--- src/rtl/block_packer_pkg.sv ---
// rtl/block_packer_pkg.sv - shared types and constants for the block packer
package block_packer_pkg;

    typedef enum logic [2:0] {
        S_IDLE      = 3'd0,
        S_WAIT_DATA = 3'd1,
        S_SEND      = 3'd2,
        S_FETCH     = 3'd3,
        S_PAD       = 3'd4,
        S_CRC_TX    = 3'd5,
        S_WAIT_FIN  = 3'd6
    } state_t;

    localparam int             CRC_W            = 8;
    localparam logic [CRC_W-1:0] DEFAULT_CRC_POLY = 8'h07;

endpackage

--- src/rtl/crc8_byte_step.sv ---
// rtl/crc8_byte_step.sv - combinational CRC-8 advance over one data word, MSB first
module crc8_byte_step
    import block_packer_pkg::*;
#(
    parameter int DATA_W = 8
) (
    input  logic [CRC_W-1:0]  crc_in,
    input  logic [DATA_W-1:0] data,
    input  logic [CRC_W-1:0]  poly,
    output logic [CRC_W-1:0]  crc_out
);

    logic [CRC_W-1:0] c;
    logic             fb;

    always_comb begin
        c  = crc_in;
        fb = 1'b0;
        for (int i = DATA_W - 1; i >= 0; i--) begin
            fb = c[CRC_W-1] ^ data[i];
            c  = {c[CRC_W-2:0], 1'b0} ^ (fb ? poly : {CRC_W{1'b0}});
        end
        crc_out = c;
    end

endmodule

--- src/rtl/block_packer.sv ---
// rtl/block_packer.sv - groups FIFO bytes into fixed-length padded blocks with optional CRC-8 trailer
module block_packer
    import block_packer_pkg::*;
#(
    parameter int                DATA_W    = 8,
    parameter int                BLOCK_LEN = 512,
    parameter int                TIMEOUT   = 100000,
    parameter logic [DATA_W-1:0] PAD_BYTE  = '0,
    parameter bit                CRC_EN    = 1'b1,
    parameter logic [CRC_W-1:0]  CRC_POLY  = DEFAULT_CRC_POLY,
    localparam int               IDX_W     = $clog2(BLOCK_LEN + 1)
) (
    input  logic              clk,
    input  logic              reset_n,
    input  logic              enable,
    input  logic              flush,
    input  logic              fifo_empty,
    input  logic              fifo_busy,
    input  logic [DATA_W-1:0] fifo_data,
    output logic              fifo_re,
    output logic              out_start,
    output logic              out_valid,
    output logic [DATA_W-1:0] out_data,
    input  logic              out_ready,
    input  logic              out_finish,
    output logic              busy,
    output logic [15:0]       block_count,
    output logic [IDX_W-1:0]  pad_count,
    output logic [CRC_W-1:0]  crc
);

    localparam int IDLE_W = (TIMEOUT > 1) ? $clog2(TIMEOUT) : 1;

    state_t            state, state_next;
    logic [IDX_W-1:0]  byte_idx;
    logic [IDX_W-1:0]  pad_tally;
    logic [IDLE_W-1:0] idle_cnt;
    logic [CRC_W-1:0]  crc_run;
    logic [CRC_W-1:0]  crc_step;
    logic [DATA_W-1:0] data_reg;
    logic              flush_pend;
    logic              can_read;
    logic              read_c;
    logic              start_c;
    logic              accept;
    state_t            tail_state;

    assign can_read   = enable && !fifo_empty && !fifo_busy;
    assign tail_state = CRC_EN ? S_CRC_TX : S_WAIT_FIN;

    always_comb begin
        state_next = state;
        read_c     = 1'b0;
        start_c    = 1'b0;
        case (state)
            S_IDLE: begin
                if (can_read) begin
                    read_c     = 1'b1;
                    start_c    = 1'b1;
                    state_next = S_WAIT_DATA;
                end
            end
            S_WAIT_DATA: state_next = S_SEND;
            S_SEND: begin
                if (out_ready) state_next = S_FETCH;
            end
            S_FETCH: begin
                if (byte_idx == IDX_W'(BLOCK_LEN)) begin
                    state_next = tail_state;
                end else if (flush_pend) begin
                    state_next = S_PAD;
                end else if (can_read) begin
                    read_c     = 1'b1;
                    state_next = S_WAIT_DATA;
                end else if (TIMEOUT != 0 && idle_cnt == IDLE_W'(TIMEOUT - 1)) begin
                    state_next = S_PAD;
                end
            end
            S_PAD: begin
                if (out_ready && byte_idx == IDX_W'(BLOCK_LEN - 1)) state_next = tail_state;
            end
            S_CRC_TX: begin
                if (out_ready) state_next = S_WAIT_FIN;
            end
            S_WAIT_FIN: begin
                if (out_finish) state_next = S_IDLE;
            end
            default: state_next = S_IDLE;
        endcase
    end

    // The strobes are Mealy terms of IDLE; gating with reset_n keeps them low during reset.
    assign fifo_re   = read_c && reset_n;
    assign out_start = start_c && reset_n;
    assign out_valid = (state == S_SEND) || (state == S_PAD) || (state == S_CRC_TX);
    assign busy      = (state != S_IDLE);
    assign accept    = out_valid && out_ready;

    always_comb begin
        out_data = '0;
        case (state)
            S_SEND:   out_data = data_reg;
            S_PAD:    out_data = PAD_BYTE;
            S_CRC_TX: out_data = DATA_W'(crc_run);
            default:  out_data = '0;
        endcase
    end

    crc8_byte_step #(
        .DATA_W (DATA_W)
    ) u_crc_step (
        .crc_in  (crc_run),
        .data    (out_data),
        .poly    (CRC_POLY),
        .crc_out (crc_step)
    );

    always_ff @(posedge clk or negedge reset_n) begin
        if (!reset_n) begin
            state       <= S_IDLE;
            byte_idx    <= '0;
            pad_tally   <= '0;
            idle_cnt    <= '0;
            crc_run     <= '0;
            data_reg    <= '0;
            flush_pend  <= 1'b0;
            block_count <= '0;
            pad_count   <= '0;
            crc         <= '0;
        end else begin
            state <= state_next;

            if (state == S_WAIT_DATA) data_reg <= fifo_data;

            if (start_c) begin
                byte_idx  <= '0;
                pad_tally <= '0;
                crc_run   <= '0;
            end else if (accept && state != S_CRC_TX) begin
                crc_run  <= crc_step;
                byte_idx <= byte_idx + 1'b1;
                if (state == S_PAD) pad_tally <= pad_tally + 1'b1;
            end

            // Counts only consecutive starved FETCH cycles; frozen while enable is low.
            if (state == S_FETCH && state_next == S_FETCH) begin
                if (enable) idle_cnt <= idle_cnt + 1'b1;
            end else begin
                idle_cnt <= '0;
            end

            if (state_next == S_PAD || state_next == S_CRC_TX || state_next == S_IDLE) begin
                flush_pend <= 1'b0;
            end else if (flush && (state == S_WAIT_DATA || state == S_SEND || state == S_FETCH)) begin
                flush_pend <= 1'b1;
            end

            if (state == S_WAIT_FIN && out_finish) begin
                block_count <= block_count + 16'd1;
                pad_count   <= pad_tally;
                crc         <= crc_run;
            end
        end
    end

endmodule

--- config.mk ---
export PLATFORM = ihp-sg13g2
export DESIGN_NAME = block_packer
export DESIGN_NICKNAME = d
export VERILOG_FILES = /design/src/rtl/block_packer_pkg.sv /design/src/rtl/crc8_byte_step.sv /design/src/rtl/block_packer.sv
export SDC_FILE = /design/constraint.sdc
export NUM_CORES = 1
export LEC_CHECK = 0
export ABC_AREA = 1
export ABC_CLOCK_PERIOD_IN_PS = 2500
export BUFFER_PORTS_ARGS = -buffer_cell sg13g2_buf_2
export CORE_MARGIN = 24
export CORE_UTILIZATION = 43
export DETAILED_ROUTE_END_ITERATION = 10
export PLACE_DENSITY = 0.62
export SLEW_MARGIN = 0
export SYNTH_ARGS = -nofsm -noshare
export SYNTH_HDL_FRONTEND = slang
export SYNTH_HIERARCHICAL = 1
export SYNTH_SLANG_ARGS = --single-unit
export TNS_END_PERCENT = 10
--- constraint.sdc ---
create_clock -name clk -period 2.5 [get_ports clk]
set_input_delay 0.375 -clock clk [delete_from_list [all_inputs] [get_ports clk]]
set_output_delay 0.375 -clock clk [all_outputs]
set_load 0.005 [all_outputs]
==> summary.txt, run 1 <==
Place
  • Post-DP Area: about 0.011 mm2
  • Routability cong.: 0.4991
  • DP HPWL: 15480 um
  • Port bufs: slightly above 60
  • Place WS: roughly 0.037 ns

Final layout
  • Top reg by flops: idle_cnt
  • Nets: 908
  • # diodes: 0
  • Regs by FF count: idle_cnt x17, block_count x16
  • Max FFs per register: 17
  • Share of layout cells above drive strength 1: 0.1374
  • Most common cell after layout, fill and taps aside: nand2_1
  • FF/Latch Area: ~0.0045 mm2
  • Most frequent cells in the layout: nand2_1 (161), inv_1 (120), dfrbpq_1 (90)
  • Fill count: between 1000 and 1500
  • Layout area overhead: 17.64%
  • Post-route cell area: 0.01179 mm2
  • Multi-input logic area: 0.004790 mm2

Detailed routing
  • WL Metal2: 10800 um
  • Total routed wirelength: 19770 um
  • DR DRC count: 0
  • Metal3 wire len: 8723 um
  • Vias: approximately 5000
  • Pre-Repair DR Iteration Count: 4
  • Metal4 WL post-DR: 242 um
  • DR vias/cell: 5.621
  • DRT antenna net count: 0
  • Avg WL per Cell: 22.08 um
  • Initial drt markers: 258

Clock network
  • Hold_buf cts: 0
  • Clock sink total: 91
  • CTS tree: done
  • Clock slew at reported path FFs: 0.03 ns
  • Worst skew pair latency: 0.30 ns
  • TritonCTS buffer count: 17
  • Longest Clk Path Bufs: 2
  • H-tree lvl count: 4
  • Root buf cell: buf_8

Floorplan
  • Core area: around 0.023 mm2
  • Site row count: 39
  • Chip Width: 200.6 um
  • I/O pin count: 62
  • Die ar.: roughly 0.04 mm2
  • Die Y: 200.6 um
  • Initial core utilization: 0.4453
  • Well Taps: 0

STA
  • Clock Skew: 0.003724 ns
  • Final Hold Viols: 0
  • # setup viols final: 0
  • Final Max Tran Viols: 0
  • Worst Max-Slew Pin Slew: between 0.3 and 0.4 ns
  • Max-slew headroom at the worst pin: 0.8516
  • RSZ-0062 raised after global routing: yes
  • Max-fanout violation count: 1
  • Final WS setup: 0.1840 ns
  • Tcrit/Tclk final: 0.9264
  • Post-route minimum period: between 2 and 2.5 ns
  • Max frequency: 431.8 MHz

Synth
  • Post-synthesis cell count: 760
  • Top cell type's share of synthesized area: 0.4449
  • Netlist cell types: 29
  • Post-synthesis sequential area ratio: 0.4449
  • Post-Synthesis Cell Area: 0.01002 mm2
  • Synthesized flop and latch total: 91
  • Leading area contributor after synthesis: dfrbpq_1
  • Synth top area cells: dfrbpq_1 (44%), nand2_1 (12%), nand3_1 (7.8%)
  • Synthesized area per cell: approximately 13 um2
  • Yosys warning count: 4

Global route
  • First-pass GRT wire length: 30950 um
  • Metal2 GRT Util: 0.1611
  • Initial antenna violation count: 0
  • Overflow after GRT: 0
  • Grt Metal4 use: 0
  • Grt peak-use layer: Metal2
  • Largest net degree at the start of global routing: 18
  • Metal3 Use GR: 0.1091
  • Global Route Usage Sum: 0.06617
  • Number of global-route vias before repair: 5000

Worst setup path
  • Startpoint Class: flop
  • Crit path DAT: about 2.5 ns
  • Critical Path Max Stage Delay: 0.21 ns
  • CP dominant cell by count: nand2_1
  • Worst Path Buf+Inv: 4
  • Worst Path Required: 2.67 ns
  • Crit path max fanout: 7
  • Critical-path top delay cell: dfrbpq_2
  • Endpoint class of the critical path: flop
  • CP delay by family, top: simple AND/OR/NAND/NOR gates
  • Critical path type: reg -> reg

Min path
  • HP Class: in -> reg

Outcome
  • Failing checks: max-fanout violations
  • Outcome: finished, violations left

Run
  • Max cap viols: 0
==> logic make-up after synthesis <==
| kind of cell | count (synthesis) | synth area share |
|---|---|---|
| and+or+nand+nor | 420 | 0.3473 |
| other | 2 | 0.001449 |
| DFF | 91 | 0.4449 |
| muxes | 5 | 0.009055 |
| xor gates and xnor gates | 43 | 0.06230 |
| buffers and inverters | 138 | 0.07950 |
| AOI/OAI and AO/OA | 61 | 0.05541 |
==> worst register-to-register path, stage by stage, from the launching register on <==
cell      delay [ns]
dfrbpq_2        0.21
nor2b_2         0.14
nand2_2         0.09
buf_2           0.12
o21ai_1         0.16
xor2_1          0.16
nand2_1         0.07
nand2_1         0.07
nand2_1         0.06
nand2_1         0.06
nand2_1         0.07
nand2_2         0.09
nand2_1         0.08
xnor2_1         0.11
xnor2_1         0.15
inv_1           0.06
nand2_1         0.05
nand2_1         0.06
inv_1           0.04
nand2_1         0.04
nand2_1         0.07
inv_1           0.04
nand2_1         0.05
nand2_1         0.04
nand2_1         0.05
o21ai_1         0.04
==> repair_timing <==
action	in CTS	in global routing
resized for setup	0	18
setup endpoints to repair	0	8
setup buffers	0	13
==> final cells by class <==
class | count | share of cell area
Inverter | 119 | 0.05557
Clock inverter | 5 | 0.002309
Timing Repair Buffer | 110 | 0.07897
Sequential cell | 91 | 0.3784
Tie cell | 24 | 0.01478
Clock buffer | 17 | 0.06358
Multi-Input combinational cell | 529 | 0.4064
==> synthesized netlist by cell type <==
cell	instances
nand2_1	170
inv_1	118
dfrbpq_1	91
nand3_1	86
nor2_1	75
o21ai_1	47
nor3_1	35
xnor2_1	32
nand2_2	15
buf_1	14
a21oi_1	13
xor2_1	11
nand2b_1	7
nand4_1	7
nor2b_1	7
buf_2	5
mux2_1	5
nor3_2	4
nor4_1	4
nor2b_2	3
nand3b_1	2
nor2_2	2
a22oi_1	1
and2_1	1
and3_1	1
inv_2	1
nor4_2	1
tiehi	1
tielo	1
==> per-layer routing <==
metal	share of wire	vias to the layer above
Metal3	0.44	72
Metal5	0	-
Metal2	0.55	2255
Metal4	0.012	0
Metal1	-	2704
==> per-stage QoR <==
| stage | std cells | TNS, ns | hold WS, ns | utilization |
|---|---|---|---|---|
| after detailed placement | 860 | 0 | 0.2776 | 0.4822 |
| after global placement | 860 | 0 | 0.2755 | 0.4822 |
| after floorplan | 782 | 0 | 0.2613 | - |
| after CTS | 882 | 0 | 0.2201 | 0.5167 |
| final | 895 | 0 | 0.2433 | 0.5238 |
| after global routing | 895 | -0.07841 | 0.2195 | 0.5238 |
==> worst paths after layout <==
check                             startpoint              end  slack [ns]  depth (start not counted)
worst min register to register  pad_tally[9]     pad_tally[9]        0.28                          1
worst max-delay path                state[1]       crc_run[5]        0.18                         25
worst min-delay path            fifo_data[4]      data_reg[4]        0.24                          3
worst max register to register      state[1]       crc_run[5]        0.18                         25
max in group asynchronous            reset_n      data_reg[1]        1.32                          5
min in group asynchronous            reset_n  block_count[14]        0.32                          1
Power of run 1 is left out: the tool's default activity adds up to more than one toggle a clock period on the data nets, which glitch-free logic cannot reach.
==> run 2: changes to the inputs <==
==> constraint.sdc (replaced) <==
create_clock -name clk -period 2.5 [get_ports clk]
set_input_delay 0.125 -clock clk [delete_from_list [all_inputs] [get_ports clk]]
set_output_delay 0.125 -clock clk [all_outputs]
set_load 0.005 [all_outputs]
==> summary.txt, run 2 (synthesis results as in run 1) <==
Outcome
  • Outcome: finished, violations left
  • Failing checks: max-fanout violations

Floorplan
  • Core area: roughly 0.023 mm2
  • Chip Width: about 200 um
  • Initial core utilization: 0.4453
  • Well Taps: 0
  • Site row count: 39
  • I/O pin count: 62
  • Die Y: 200.6 um
  • Die ar.: 0.04026 mm2

STA
  • Clock Skew: about 0.0075 ns
  • Post-route minimum period: 2.299 ns
  • Final Hold Viols: 0
  • Final Max Tran Viols: 0
  • Max-fanout violation count: 1
  • Worst Max-Slew Pin Slew: 0.3273 ns
  • Tcrit/Tclk final: 0.9197
  • Max frequency: ~430 MHz
  • Hold_ws: 0.03466 ns
  • Final WS setup: 0.2007 ns
  • # setup viols final: 0
  • Max-slew headroom at the worst pin: 0.8695

Global route
  • Number of global-route vias before repair: between 5000 and 6000
  • First-pass GRT wire length: 31090 um
  • Largest net degree at the start of global routing: 18
  • Global Route Usage Sum: 0.06563
  • Initial antenna violation count: 0
  • Overflow after GRT: 0

Worst setup path
  • Crit path max fanout: 5
  • Critical-path top delay cell: dfrbpq_1
  • RR Endpoint: crc_run[7]
  • Critical Path Max Stage Delay: 0.20 ns
  • Crit path DAT: 2.46 ns
  • Worst r2r src: state[2]
  • Endpoint class of the critical path: flop
  • Worst Reg-to-Reg Cells: 30
  • Startpoint Class: flop
  • Worst Path Required: 2.66 ns
  • Critical path type: reg -> reg
  • Reg-to-reg slack, setup: 0.20 ns
  • CP dominant cell by count: nand2_1

Place
  • Routability cong.: 0.4970
  • Post-DP Area: ~0.011 mm2
  • Port bufs: 61
  • Place WS: 0.06233 ns
  • DP HPWL: 15460 um

Detailed routing
  • Pre-Repair DR Iteration Count: 5
  • DRT antenna net count: 0
  • Initial drt markers: 194
  • Total routed wirelength: 19380 um
  • Vias: 5049
  • DR vias/cell: around 5.6
  • Avg WL per Cell: 21.51 um
  • DR DRC count: 0

Min path
  • HP Class: in -> reg
  • Worst hold stages: 3
  • Worst hold start: enable
  • Worst Hold End: idle_cnt[0]

Clock network
  • Worst skew pair latency: 0.30 ns
  • H-tree lvl count: 4
  • TritonCTS buffer count: 17
  • Clock slew at reported path FFs: around 0.03 ns
  • Clock sink total: 91
  • CTS tree: done
  • Longest Clk Path Bufs: 2
  • Root buf cell: buf_8

Final layout
  • Max FFs per register: 17
  • # diodes: 0
  • Top reg by flops: idle_cnt
  • Regs by FF count: idle_cnt x17, block_count x16
  • Post-route cell area: 0.01188 mm2
  • Most frequent cells in the layout: nand2_1 (163), inv_1 (120), dfrbpq_1 (90)
  • Layout area overhead: 18.54%
  • Nets: 914
  • Most common cell after layout, fill and taps aside: nand2_1
  • Share of layout cells above drive strength 1: 0.1321

Run
  • Max cap viols: 0
-- run 2: cell count changes in the layout (fill, tap and decap cells not counted) --
cell           previous run  this run
nand2_2                  24        22
buf_2                    64        63
dlygate4sd3_1             0         8
buf_8                     2         1
nand2_1                 161       163
-- run 2: timing repair --
item / 4_1_cts / 5_1_grt
hold buffers: 8 / 0
endpoints found under the hold margin: 8 / 0
resized for setup: 0 / 14
endpoints found under the setup margin: 0 / 8
setup buffers: 0 / 11
-- run 2: stage by stage --
| step | cells | utilization | TNS, ns |
|---|---|---|---|
| 3_5_place_dp | 860 | 0.4820 | 0 |
| 6_report | 901 | 0.5278 | 0 |
| 3_3_place_gp | 860 | 0.4820 | 0 |
| 4_1_cts | 890 | 0.5223 | 0 |
| 2_1_floorplan | 782 | - | 0 |
| 5_1_grt | 901 | 0.5278 | -0.03545 |
-- run 2: per-layer routing --
| layer | up-vias | routed length [um] | global-route usage |
|---|---|---|---|
| Metal5 | - | 27 | 0 |
| Metal4 | 2 | 473 | 0 |
| Metal3 | 75 | 8599 | 0.1084 |
| Metal1 | 2719 | - | - |
| Metal2 | 2253 | 10280 | 0.1596 |
-- run 2: cell type report --
type / count / area [um2]
multi-input combinational: 529 / 4783
fill: 1297 / 10630
clock inverter: 5 / 27.22
sequential: 91 / 4460
clock buffer: 17 / 749.3
tie: 24 / 174.2
inverter: 119 / 655.0
timing repair buffer: 116 / 1029
-- run 2: worst max path at each step --
| stage | startpoint | end | depth (start not counted) |
|---|---|---|---|
| 6_report | state[2] | crc_run[7] | 30 |
| 3_3_place_gp | state[2] | crc_run[6] | 29 |
| 5_1_grt | state[2] | crc_run[6] | 30 |
| 3_5_place_dp | state[2] | crc_run[7] | 30 |
| 4_1_cts | state[2] | crc_run[6] | 29 |
| 2_1_floorplan | state[2] | crc_run[3] | 25 |
-- run 2: worst max-delay path, delay by kind of cell (launching register included) --
kind,cells,cell delay (ns)
flip-flops,1,0.20
AND/OR/NAND/NOR,16,0.95
buffers and inverters,9,0.51
AO/OA/AOI/OAI,2,0.13
XOR/XNOR,3,0.36
Power of run 2 is left out for the same reason.
==> run 3: changes to the inputs <==
--- a/config.mk
+++ b/config.mk
@@ -12,5 +12,4 @@
 export CORE_UTILIZATION = 43
 export DETAILED_ROUTE_END_ITERATION = 10
-export PLACE_DENSITY = 0.62
 export SLEW_MARGIN = 0
 export SYNTH_ARGS = -nofsm -noshare
==> constraint.sdc (replaced) <==
create_clock -name clk -period 2.5 [get_ports clk]
set_input_delay 0.75 -clock clk [delete_from_list [all_inputs] [get_ports clk]]
set_output_delay 0.75 -clock clk [all_outputs]
set_load 0.005 [all_outputs]
==> summary.txt, run 3 (synthesis results as in run 1) <==
STA
  • # setup viols final: 0
  • Post-route minimum period: roughly 2.4 ns
  • Final Max Tran Viols: 0
  • Final total negative setup slack: 0 ns
  • RSZ-0062 raised after global routing: yes
  • Clock Skew: 0.006122 ns
  • Tcrit/Tclk final: 0.9410
  • Final WS setup: 0.1476 ns
  • Final Hold Viols: 0
  • Max frequency: 425.1 MHz
  • Worst Max-Slew Pin Slew: approximately 0.42 ns
  • Max-slew headroom at the worst pin: 0.8322
  • Max-fanout violation count: 1

Final layout
  • Layout area overhead: 17.55%
  • # diodes: 0
  • Final core utilization: 0.5234
  • Post-route cell area: 0.01178 mm2
  • Regs by FF count: idle_cnt x17, block_count x16
  • Top reg by flops: idle_cnt
  • Max FFs per register: 17
  • Nets: 905
  • Most common cell after layout, fill and taps aside: nand2_1
  • Share of layout cells above drive strength 1: 0.1334
  • Most frequent cells in the layout: nand2_1 (162), inv_1 (123), dfrbpq_1 (91)

Global route
  • Overflow after GRT: 0
  • Largest net degree at the start of global routing: 18
  • Global Route Usage Sum: 0.06351
  • Initial antenna violation count: 0
  • Number of global-route vias before repair: 4960
  • First-pass GRT wire length: 29900 um

Clock network
  • H-tree lvl count: 4
  • CTS tree: done
  • Root buf cell: buf_8
  • Worst skew pair latency: between 0.2 and 0.3 ns
  • TritonCTS buffer count: 17
  • Longest Clk Path Bufs: 2
  • Clock sink total: 91
  • Hold_buf cts: 0
  • Clock slew at reported path FFs: 0.03 ns

Worst setup path
  • Critical path type: in -> out
  • Endpoint class of the critical path: output pin
  • Startpoint Class: primary input
  • Critical-path top delay cell: nor3_1
  • Reg-to-reg slack, setup: ~0.18 ns
  • Critical Path Max Stage Delay: 0.14 ns
  • Worst Reg-to-Reg Cells: 26
  • Crit path DAT: 1.60 ns
  • Critical-path cell list: buf_2 -> inv_1 -> nor3_1 -> inv_1 -> nor2_1 -> inv_2 -> nor2b_1 -> nand2b_1 -> buf_2
  • Worst Path Required: 1.75 ns
  • Crit path max fanout: 8

Place
  • Place WS: slightly above 0.08 ns
  • DP HPWL: 14840 um
  • Routability cong.: 0.5007
  • Post-DP Area: 0.01088 mm2
  • Port bufs: 61

Floorplan
  • Well Taps: 0
  • Initial core utilization: 0.4453
  • Chip Width: 200.6 um
  • Die Y: about 200 um
  • I/O pin count: 62
  • Die ar.: slightly above 0.04 mm2
  • Core area: 0.02250 mm2
  • Site row count: 39

Min path
  • HP Class: reg -> reg
  • Worst hold stages: 1

Detailed routing
  • Avg WL per Cell: 21.20 um
  • Initial drt markers: 241
  • DR vias/cell: 5.499
  • Total routed wirelength: 18910 um
  • Pre-Repair DR Iteration Count: 4
  • DR DRC count: 0
  • DRT antenna net count: 0
  • Vias: 4905

Run
  • Max cap viols: 0

Outcome
  • Outcome: finished, violations left
  • Failing checks: max-fanout violations
## run 3: worst max-delay path: cells and delay by family
kind                   cells  cell delay [ns]
AND/OR/NAND/NOR            4             0.45
buffers and inverters      5             0.40
## run 3: final timing paths
kind | startpoint | end
worst max-delay path | enable | fifo_re
worst min-delay path | pad_tally[9] | pad_tally[9]
worst max register to register | state[1] | crc_run[4]
worst min register to register | pad_tally[9] | pad_tally[9]
max in group asynchronous | reset_n | crc_run[2]
min in group asynchronous | reset_n | block_count[14]
## run 3: cell type report
cell class / instances / area [um2]
inverter: 119 / 649.6
timing repair buffer: 107 / 929.0
multi-input combinational: 529 / 4790
fill: 1317 / 10720
clock buffer: 17 / 749.3
tie: 24 / 174.2
sequential: 91 / 4458
clock inverter: 5 / 27.22
## run 3: layer usage
| layer | wire [um] | share of wire | up-vias | GRT usage |
|---|---|---|---|---|
| Metal1 | - | - | 2711 | - |
| Metal2 | 9473 | 0.50 | 2136 | 0.1396 |
| Metal3 | 9178 | 0.49 | 58 | 0.1164 |
| Metal4 | 261 | 0.014 | 0 | 0 |
| Metal5 | 0 | 0 | - | 0 |
## run 3: what timing repair did
item | in CTS | in global routing
endpoints found under the setup margin | 0 | 7
endpoints found under the hold margin | 0 | 0
setup buffers | 0 | 11
resized for setup | 0 | 11
## run 3: stage by stage
step           hold WS [ns]  cells
3_5_place_dp         0.2818    859
3_3_place_gp         0.2777    859
4_1_cts              0.2922    881
6_report             0.2866    892
5_1_grt              0.3072    892
2_1_floorplan        0.2613    782
Power of run 3 is left out for the same reason.
